## src/rtl/alu_issue.sv

```systemverilog
// ALU issue stage: decodes an RV32I register-read bundle into ALU controls
// and operands, buffered by a two-entry skid buffer.
module alu_issue #(
    parameter int XLEN    = 32,
    parameter int PC_STEP = 4
) (
    input  logic            clk,
    input  logic            rst_n,
    input  logic            flush,
    input  logic            in_valid,
    output logic            in_ready,
    input  logic [31:0]     in_instr,
    input  logic [XLEN-1:0] in_pc,
    input  logic [XLEN-1:0] in_rs1,
    input  logic [XLEN-1:0] in_rs2,
    output logic            out_valid,
    input  logic            out_ready,
    output logic [2:0]      out_op,
    output logic [XLEN-1:0] out_a,
    output logic [XLEN-1:0] out_b,
    output logic            out_b_negate,
    output logic            out_b_add_one,
    output logic            out_sign,
    output logic            out_illegal
);

    typedef struct packed {
        logic [2:0]      op;
        logic [XLEN-1:0] a;
        logic [XLEN-1:0] b;
        logic            neg;
        logic            add1;
        logic            sign;
        logic            ill;
    } bundle_t;

    localparam logic [6:0] OPC_OP     = 7'b0110011;
    localparam logic [6:0] OPC_OPIMM  = 7'b0010011;
    localparam logic [6:0] OPC_LUI    = 7'b0110111;
    localparam logic [6:0] OPC_AUIPC  = 7'b0010111;
    localparam logic [6:0] OPC_LOAD   = 7'b0000011;
    localparam logic [6:0] OPC_STORE  = 7'b0100011;
    localparam logic [6:0] OPC_BRANCH = 7'b1100011;
    localparam logic [6:0] OPC_JAL    = 7'b1101111;
    localparam logic [6:0] OPC_JALR   = 7'b1100111;

    localparam logic [6:0] F7_ZERO = 7'b0000000;
    localparam logic [6:0] F7_ALT  = 7'b0100000;

    logic [6:0]      opcode;
    logic [2:0]      f3;
    logic [6:0]      f7;
    logic [XLEN-1:0] imm_i;
    logic [XLEN-1:0] imm_s;
    logic [XLEN-1:0] imm_u;
    logic [XLEN-1:0] shamt;
    logic            unused;

    assign opcode = in_instr[6:0];
    assign f3     = in_instr[14:12];
    assign f7     = in_instr[31:25];
    assign imm_i  = XLEN'($signed(in_instr[31:20]));
    assign imm_s  = XLEN'($signed({in_instr[31:25], in_instr[11:7]}));
    assign imm_u  = XLEN'($signed({in_instr[31:12], 12'b0}));
    assign shamt  = XLEN'(in_instr[24:20]);
    assign unused = ^in_instr[19:15];

    bundle_t dec;
    bundle_t main_q;
    bundle_t skid_q;
    logic    main_valid;
    logic    skid_valid;
    logic    ill;

    always_comb begin
        dec = '0;
        ill = 1'b0;
        unique case (opcode)
            OPC_OP: begin
                dec.a  = in_rs1;
                dec.b  = in_rs2;
                dec.op = f3;
                if (f7 == F7_ZERO) begin
                    ill = 1'b0;
                end else if (f7 == F7_ALT && f3 == 3'b000) begin
                    dec.neg  = 1'b1;
                    dec.add1 = 1'b1;
                end else if (f7 == F7_ALT && f3 == 3'b101) begin
                    dec.sign = 1'b1;
                end else begin
                    ill = 1'b1;
                end
            end
            OPC_OPIMM: begin
                dec.a  = in_rs1;
                dec.b  = imm_i;
                dec.op = f3;
                if (f3 == 3'b001) begin
                    dec.b = shamt;
                    ill   = (f7 != F7_ZERO);
                end else if (f3 == 3'b101) begin
                    dec.b    = shamt;
                    dec.sign = (f7 == F7_ALT);
                    ill      = (f7 != F7_ZERO) && (f7 != F7_ALT);
                end
            end
            OPC_LUI: begin
                dec.b = imm_u;
            end
            OPC_AUIPC: begin
                dec.a = in_pc;
                dec.b = imm_u;
            end
            OPC_LOAD: begin
                dec.a = in_rs1;
                dec.b = imm_i;
            end
            OPC_STORE: begin
                dec.a = in_rs1;
                dec.b = imm_s;
            end
            OPC_BRANCH: begin
                dec.a = in_rs1;
                dec.b = in_rs2;
                unique case (f3[2:1])
                    2'b00: begin
                        dec.neg  = 1'b1;
                        dec.add1 = 1'b1;
                    end
                    2'b10:   dec.op = 3'b010;
                    2'b11:   dec.op = 3'b011;
                    default: ill = 1'b1;
                endcase
            end
            OPC_JAL, OPC_JALR: begin
                dec.a = in_pc;
                dec.b = XLEN'(PC_STEP);
                ill   = (opcode == OPC_JALR) && (f3 != 3'b000);
            end
            default: ill = 1'b1;
        endcase
        // Illegal bundles carry zeroed ALU fields so downstream sees a no-op add.
        if (ill) begin
            dec     = '0;
            dec.ill = 1'b1;
        end
    end

    logic accept;
    logic load_main;

    assign accept    = in_valid && in_ready;
    assign load_main = !main_valid || out_ready;

    always_ff @(posedge clk or negedge rst_n) begin
        if (!rst_n) begin
            main_valid <= 1'b0;
            skid_valid <= 1'b0;
            main_q     <= '0;
            skid_q     <= '0;
        end else if (flush) begin
            main_valid <= 1'b0;
            skid_valid <= 1'b0;
        end else begin
            if (load_main) begin
                main_valid <= skid_valid || accept;
                if (skid_valid) begin
                    main_q <= skid_q;
                end else if (accept) begin
                    main_q <= dec;
                end
            end
            if (skid_valid && load_main) begin
                skid_valid <= 1'b0;
            end else if (accept && !load_main) begin
                skid_valid <= 1'b1;
                skid_q     <= dec;
            end
        end
    end

    assign in_ready      = !skid_valid;
    assign out_valid     = main_valid;
    assign out_op        = main_q.op;
    assign out_a         = main_q.a;
    assign out_b         = main_q.b;
    assign out_b_negate  = main_q.neg;
    assign out_b_add_one = main_q.add1;
    assign out_sign      = main_q.sign;
    assign out_illegal   = main_q.ill;

endmodule
```

## config.mk

```make
export PLATFORM = asap7
export DESIGN_NAME = alu_issue
export DESIGN_NICKNAME = d
export VERILOG_FILES = /design/src/rtl/alu_issue.sv
export SDC_FILE = /design/constraint.sdc
export NUM_CORES = 1
export LEC_CHECK = 0
export BUFFER_PORTS_ARGS = -buffer_cell BUFx2_ASAP7_75t_R
export CAP_MARGIN = 20
export CORE_ASPECT_RATIO = 1.4
export CORE_MARGIN = 2.5
export CORE_UTILIZATION = 56
export CORNER = BC
export DETAILED_ROUTE_END_ITERATION = 8
export GPL_ROUTABILITY_DRIVEN = 0
export PLACE_DENSITY = 0.83
export SYNTH_ARGS = -nofsm -noshare
export SYNTH_HDL_FRONTEND = slang
export SYNTH_SLANG_ARGS = --single-unit
```

## constraint.sdc

```tcl
# times in ps, capacitances in fF
create_clock -name clk -period 221 [get_ports clk]
set_input_delay 11.05 -clock clk [delete_from_list [all_inputs] [get_ports clk]]
set_output_delay 11.05 -clock clk [all_outputs]
set_load 2 [all_outputs]
```

==> flow_summary.yaml, run 1 <==
outcome:
  status: "completed"
sta:
  hold_viol_final: 0
  report.final.slew_viol_count: 0
  max_freq_mhz: 4723
  fin_setup_tns_ps: 0
  rsz0062_at_grt: "false"
  fin_crit_sh_pct: 95.81
  finalCriticalPeriod_ps: 211.7
  worst_pin_slew_ps: 101.9
  relSlewSlack_pct: 68.16
  clock_skew_ps: 4.484
  setup_viol: 0
layout:
  final_util_pct: 79.60
  final_net_count: 1562
  syn_to_final_growth_pct: 37.88
  n_antenna_cell: 0
  final-instance-count-excl-fill: 1568
  drive_gt1_share_pct: 48.34
  fin_area_um2: 167.4
min_path:
  hold_path.class: "input pin to async pin"
synthesis:
  synth_top_area_share_pct: 44.33
  seq_area_frac_synth_pct: 44.33
  avgSynthCellArea_um2: 0.1419
  async_reset_ff_share_pct: 100.0
  syn_inst: 856
  synth_most_common_cell: "INVx1"
  synth_top_area_cell: "DFFASRHQNx1"
  synthFlopType: "DFFASRHQNx1"
  synthTopCellsByCount: "147 x INVx1, 142 x DFFASRHQNx1, 108 x AO21x1"
  synth_area_um2: 121.4
  yosys_warnings: 1
  yosysUniqueCellTypes: 35
  yosys-top-cells-area: "DFFASRHQNx1 44%, AO21x1 7.8%, AO31x2 6.5%"
  synth-seq-cells: 142
routing:
  ant_nets: 0
  drt_iter0_markers: 383
  drc: 0
  vias: 11330
  dr.pass1.iters: 4
  via_per_inst: 7.226
  wl_um: 3857
  avgRoutedWirePerCell_um: 2.460
grt:
  grt_max_degree: 72
  first_global_vias: 10400
  overflow: 0
  track_usage_pct: 11.59
  grt_pass1_wl_um: 5778
cts:
  clock_latency_ps: 64
  cts_made_buffers: 17
  clk_pin_slew_ps: 12
  h-tree-depth: 4
  cts_tree: "done"
  clock-sinks: 142
  cts.path.max_buffers: 2
  cts_setup_buffers: 0
  cts_root_buffer: "BUFx4"
job:
  cap_violations: 0
critical_path:
  cp_num_buf_inv: 2
  path_delay_family: "compound AO/OA/AOI/OAI gates"
  path_cells: "OR2x2, OA211x2, BUFx6f, AND3x1, AO21x1, AO31x2, BUFx2"
  max_stage_delay_ps: 42
  end_kind: "flip-flop"
  critPathSlowestCell: "DFFASRHQNx1"
  critPathLaunchType: "flip-flop"
  critPathKind: "flip-flop to flip-flop"
  cp_max_fo: 31
  critPathRequiredTime_ps: 269
  cp.arrival_ps: 260
die:
  core_area_um2: 210.3
  die_h_um: 22.42
  initial_core_util_pct: 57.73
  ios: 206
  die-area_um2: 391.2
  rows: 63
  die_w_um: 17.45
power_and_ir_drop:
  vdd_drop_max_mv: 6.231
  p_total_w: 0.001960
  pwr_density_cell_mw_per_mm2: 11710
  p_leak_nw: 93.48
place:
  hpwlAfterDp_um: 2455
  place_area_um2: 143.0
  dp.cells: 1276
  placement.io_buffers: 205
-- final cells by class --
type	count	area, um2
fill	933	42.91
inverter	149	6.546
clock inverter	10	0.8894
tap	126	3.674
timing repair buffer	497	37.50
sequential	142	53.83
multi-input combinational	480	54.31
tie	142	6.211
clock buffer	22	4.476
-- worst register-to-register path, stage delays in order (launching register included) --
cell	delay, ps
DFFASRHQNx1	42
OR2x2	21
OA211x2	27
BUFx6f	20
AND3x1	39
AO21x1	16
AO31x2	20
BUFx2	13
-- registers in the layout (all words and copies together) (netlist names) --
signal and count:
out_a 32, out_b 32, out_b_negate 1, out_illegal 1, out_op 3, out_sign 1
out_valid 1, skid_q 70, skid_valid 1
-- layout by cell type, fill, tap and decap left out, drive strengths merged --
master,instances
AND2,22
AND3,80
AND4,3
AND5,4
AO21,108
AO22,54
AO31,34
AO32,67
AO33,1
AOI21,4
AOI211,2
AOI22,1
AOI221,1
BUF,519
DFFASRHQN,142
INV,159
NAND2,1
NAND3,2
NOR2,6
NOR3,1
OA21,70
OA211,8
OAI21,1
OAI22,1
OR2,4
OR3,1
OR4,3
TIEHI,142
XOR2,1
-- routing by layer --
metal  vias to the layer above  wire length, um  GRT usage [%]
M7                           -                0              0
M5                           0              166          3.558
M3                        1193             1960          24.81
M4                         136              649          5.692
M2                        5954             1080          22.29
M1                        4048                -              -
M6                           0                0              0
-- stage by stage --
step	hold slack, ps	worst slack, ps
2_1_floorplan	-5.854	7.443
3_3_place_gp	18.50	21.31
3_5_place_dp	18.23	18.80
4_1_cts	0.2416	4.142
5_1_grt	0.3557	3.335
6_report	1.413	9.252
-- report_power, final --
group	total [W]	switching [W]	internal, W
logic	0.000356	0.000195	0.000162
registers	0.000588	0.00000957	0.000579
clock network	0.00102	0.000419	0.000597
total	0.00196	0.000623	0.00134
-- repair_timing --
action                                  in CTS  in global routing
hold buffers                               259                  1
resized for setup                            0                  3
hold endpoints to repair                   251                  1
endpoints found under the setup margin       0                 21
-- kinds of logic (layout without fill, tap and decap cells) --
logic type	count (synthesis)	in the layout	synth area share [%]
AOI/OAI and AO/OA	352	352	34.83
buffers and inverters	233	678	10.99
and+or+nand+nor	127	127	9.689
xor gates and xnor gates	1	1	0.1321
DFF	142	142	44.33
other	1	142	0.03602
-- worst paths after layout --
check	start	endpoint	slack [ps]	cells after the start
max	out_valid	out_a[28]	9	7
max reg2reg	out_valid	out_a[28]	9	7
min	rst_n	out_a[22]	1	5
min in group clk	in_instr[8]	out_b[1]	2	5
max in group asynchronous	rst_n	skid_q[25]	176	5
min reg2reg	skid_q[0]	skid_q[0]	39	1
Note: power is estimated with default switching activity, not from simulation.
==> run 2: changes to the inputs <==
Settings changed: CORE_UTILIZATION 56 to 60, PLACE_DENSITY 0.83 to 0.87, SKIP_CTS_REPAIR_TIMING set to 1.
Clock period 221 ps to 270 ps, I/O delays scaled along.
==> run 2 against run 1 <==
Via count fell by 0.22%. Combinational power fell by 22%. Clock power fell by 18%. Critical path type unchanged. Register-to-register slack improved by 7 ps.
==> flow_summary.yaml, run 2 (synthesized netlist as in run 1, its figures left out) <==
critical_path:
  critPathRequiredTime_ps: 325
  critPathKind: "flip-flop to flip-flop"
  critPathLaunchType: "flip-flop"
  end_kind: "flip-flop"
  cp.arrival_ps: 309
  cp_max_fo: 71
layout:
  final_common_cell: "BUFx2"
  fin_area_um2: 164.0
  final_net_count: 1516
  largest_reg_flops: 70
  drive_gt1_share_pct: 46.63
  final_cell_mix: "428 x BUFx2, 147 x INVx1, 142 x DFFASRHQNx1, 142 x TIEHIx1, 108 x AO21x1"
  n_antenna_cell: 0
  syn_to_final_growth_pct: 35.08
  max_flop_register: "skid_q"
grt:
  grt_pass1_wl_um: 4882
  first_global_vias: 8757
  busiest_layer: "M2"
  grt_use_m3_pct: 20.43
  use_m2_pct: 21.43
  track_usage_pct: 10.21
  overflow: 0
  grt_util_m4_pct: 5.637
  grt_max_degree: 72
sta:
  relSlewSlack_pct: 63.50
  max_freq_mhz: 3940
  rsz0062_at_grt: "false"
  clock_skew_ps: 3.617
  setup_ws_ps: 16.17
  report.final.slew_viol_count: 0
  worst_pin_slew_ps: 116.8
  setup_viol: 0
  finalCriticalPeriod_ps: 253.8
  fin_crit_sh_pct: 94.01
  hold_viol_final: 0
  fin_setup_tns_ps: 0
routing:
  avgRoutedWirePerCell_um: 2.520
  via_per_inst: 7.448
  vias: 11310
  route.m3.wl_um: 1919
  dr.pass1.iters: 4
  wl_m4_um: 692
  wl_um: 3826
  ant_nets: 0
  m2Wirelength_um: 1052
  drc: 0
  drt_iter0_markers: 340
cts:
  h-tree-depth: 4
  clk_pin_slew_ps: 12
  cts.path.max_buffers: 2
  cts_tree: "done"
  cts_root_buffer: "BUFx4"
  cts_made_buffers: 17
  clock-sinks: 142
  clock_latency_ps: 63
job:
  cap_violations: 0
die:
  die-area_um2: 371.6
  core_area_um2: 196.6
  ios: 206
  die_h_um: 21.83
  initial_core_util_pct: 61.78
  rows: 61
  die_w_um: 17.02
power_and_ir_drop:
  switching_power_w: 0.0005083
  p_leak_nw: 90.40
  switching_share_pct: 31.84
  p_seq_share_pct: 30.2
  pwr-share-clk_pct: 52.4
  pwr_density_cell_mw_per_mm2: 9733
  p_total_w: 0.001597
  p_int_w: 0.001088
  vdd_drop_max_mv: 5.938
  power_frac_comb_pct: 17.4
place:
  place_area_um2: 142.0
  placement.io_buffers: 205
  hpwlAfterDp_um: 2330
  pre_cts_ws_ps: 31.86
outcome:
  status: "completed"
min_path:
  hold_path.class: "input pin to flip-flop"
## run 2: changes by cell type in the layout (fill, tap and decap cells not counted)
cell          previous run  this run
BUFx2                  464       428
BUFx3                   19        13
BUFx4f                   1         0
BUFx6f                  13        11
CKINVDCx5p33             0         2
INVx4                    3         1
INVx5                    4         3
OR2x2                    3         4
OR2x6                    1         0
## run 2: routing by layer
metal  vias to the layer above  part of all wire, %
M6                           0                 0.13
M3                        1243                   50
M7                           -                    0
M4                         150                   18
M5                           4                  4.1
M2                        5953                   27
M1                        3956                    -
## run 2: final cells by class
class | instances | area [um2]
Clock inverter | 9 | 1.254
Fill cell | 793 | 32.51
Inverter | 149 | 6.546
Timing Repair Buffer | 451 | 33.87
Tie cell | 142 | 6.211
Tap cell | 122 | 3.558
Sequential cell | 142 | 53.83
Multi-Input combinational cell | 480 | 54.22
Clock buffer | 23 | 4.549
## run 2: worst max-delay path: stages (launching register included)
cell and delay [ps]:
DFFASRHQNx1 64, INVx2 12, BUFx6f 30, OR4x1 41, BUFx6f 26, AO32x1 44
## run 2: through the flow
step           std cells  utilization (%)  hold WS, ps
2_1_floorplan        997                -       -3.404
3_3_place_gp        1263            72.24        26.08
3_5_place_dp        1263            72.24        25.99
4_1_cts             1295            75.19       -39.79
5_1_grt             1518            83.46       0.9686
6_report            1518            83.46        2.211
## run 2: power by group through the flow
stage | logic [W] | clock network [W] | registers, W
2_1_floorplan | 0.000138 | 0 | 0.000491
3_3_place_gp | 0.000216 | 0 | 0.000492
3_5_place_dp | 0.000218 | 0 | 0.000493
4_1_cts | 0.000219 | 0.000831 | 0.000482
5_1_grt | 0.000289 | 0.000859 | 0.000482
6_report | 0.000278 | 0.000836 | 0.000482
## run 2: final timing paths
path / startpoint / slack, ps / endpoint / depth (start not counted)
max: skid_valid / 16 / skid_q[51] / 5
min: in_instr[29] / 2 / skid_q[33] / 4
max reg2reg: skid_valid / 16 / skid_q[51] / 5
min reg2reg: skid_q[0] / 39 / skid_q[0] / 1
max in group asynchronous: rst_n / 218 / skid_q[38] / 5
min in group asynchronous: rst_n / 4 / out_sign / 5
==> run 3: changes to the inputs <==
==> constraint.sdc (replaced) <==
# times in ps, capacitances in fF
create_clock -name clk -period 270 [get_ports clk]
set_input_delay 54 -clock clk [delete_from_list [all_inputs] [get_ports clk]]
set_output_delay 54 -clock clk [all_outputs]
set_load 2 [all_outputs]
==> run 3 against run 2 <==
Core utilization decreased by 8.0 points. Critical path type unchanged. Non-clock buffer count decreased by 215. Power decreased by 5.2%. Critical endpoint is now skid_q[1]. Fmax increased by 13%.
==> flow_summary.yaml, run 3 (synthesized netlist as in run 1, its figures left out) <==
die:
  die_w_um: 17.02
  initial_core_util_pct: 61.78
  core_area_um2: 196.6
  ios: 206
  die_h_um: 21.83
  die-area_um2: 371.6
  rows: 61
sta:
  worst_pin_slew_ps: 138.8
  relSlewSlack_pct: 56.62
  fin_setup_tns_ps: 0
  report.final.slew_viol_count: 0
  clock_skew_ps: 6.320
  max_freq_mhz: 4454
  rsz0062_at_grt: "false"
  hold_viol_final: 0
  finalCriticalPeriod_ps: 224.5
  setup_viol: 0
  fin_crit_sh_pct: 83.16
grt:
  overflow: 0
  grt_max_degree: 71
  first_global_vias: 8769
  track_usage_pct: 10.14
  grt_pass1_wl_um: 4834
layout:
  final_common_cell: "BUFx2"
  final_util_pct: 75.43
  n_antenna_cell: 0
  drive_gt1_share_pct: 36.92
  fill_cells: 1004
  fin_area_um2: 148.3
  regArea_um2: 53.83
  syn_to_final_growth_pct: 22.09
  final_cell_mix: "206 x BUFx2, 147 x INVx1, 142 x DFFASRHQNx1, 142 x TIEHIx1, 108 x AO21x1"
  max_flop_register: "skid_q"
  multi_input_area_um2: 54.22
  final_net_count: 1301
  largest_reg_flops: 70
job:
  cap_violations: 0
power_and_ir_drop:
  pwr_density_cell_mw_per_mm2: 10200
  power_frac_comb_pct: 14.8
  pwr-share-clk_pct: 53.3
  switching_share_pct: 31.73
  p_seq_share_pct: 31.8
  p_int_w: 0.001033
  p_leak_nw: 79.83
  vdd_drop_max_mv: 5.038
  switching_power_w: 0.0004801
min_path:
  hold_path.class: "input pin to async pin"
cts:
  cts_root_buffer: "BUFx4"
  h-tree-depth: 4
  clock-sinks: 142
  cts_made_buffers: 17
  cts.path.max_buffers: 2
  cts_tree: "done"
  clk_pin_slew_ps: 12
  clock_latency_ps: 63
outcome:
  status: "completed"
critical_path:
  critPathKind: "flip-flop to flip-flop"
  path_delay_family: "buffers and inverters"
  path_cells: "INVx2, BUFx6f, OR4x1, BUFx3, NAND2x1, OA21x2"
  critPathRequiredTime_ps: 318
  end_kind: "flip-flop"
  cp_num_buf_inv: 3
  cp_max_fo: 70
  cp.arrival_ps: 272
  critPathSlowestCell: "DFFASRHQNx1"
  max_stage_delay_ps: 46
  critPathLaunchType: "flip-flop"
routing:
  via_per_inst: 7.586
  ant_nets: 0
  drt_iter0_markers: 350
  drc: 0
  wl_um: 3229
  vias: 9884
  avgRoutedWirePerCell_um: 2.478
  dr.pass1.iters: 4
place:
  hpwlAfterDp_um: 2372
  place_area_um2: 142.9
  placement.io_buffers: 205
run 3: final timing paths:
kind	from	end	slack, ps	depth (start not counted)
setup reg to reg	skid_valid	skid_q[1]	45	6
setup / recovery	skid_valid	skid_q[1]	45	6
max in group asynchronous	rst_n	out_op[0]	176	3
hold / removal	rst_n	skid_q[52]	10	2
min in group clk	flush	out_valid	12	3
hold reg to reg	skid_q[0]	skid_q[0]	39	1
run 3: per-stage QoR:
stage	total power [W]	setup WS, ps	hold WS (ps)	cells
2_1_floorplan	0.0006299	51.57	36.98	997
3_3_place_gp	0.0007121	27.16	37.89	1269
3_5_place_dp	0.0007143	23.33	38.64	1269
4_1_cts	0.001513	42.74	0.9682	1301
5_1_grt	0.001550	40.78	10.55	1303
6_report	0.001513	45.47	10.50	1303
run 3: routing by layer:
layer / vias to the layer above / global-route usage, % / part of all wire [%] / routed length, um
M6: 0 / 0 / 0 / 0
M7: - / 0 / 0 / 0
M3: 863 / 20.58 / 49 / 1572
M1: 3526 / - / - / -
M2: 5392 / 20.97 / 30 / 980
M4: 101 / 5.627 / 17 / 564
M5: 2 / 2.532 / 3.4 / 111
run 3: power by group through the flow:
stage / Sequential [W] / Clock, W / Combinational, W
6_report: 0.000482 / 0.000807 / 0.000224
5_1_grt: 0.000482 / 0.000833 / 0.000235
4_1_cts: 0.000482 / 0.000809 / 0.000222
3_5_place_dp: 0.000492 / 0 / 0.000222
3_3_place_gp: 0.000492 / 0 / 0.000220
2_1_floorplan: 0.000491 / 0 / 0.000138
run 3: layout make-up:
| type | count | area share (%) |
|---|---|---|
| clock inverters | 10 | 0.6097 |
| inverters | 149 | 4.415 |
| tie cells | 142 | 4.189 |
| flip-flops and latches | 142 | 36.31 |
| clock buffers | 22 | 2.940 |
| repair buffers | 236 | 12.57 |
| well taps | 122 | 2.399 |
| multi-input cells | 480 | 36.57 |
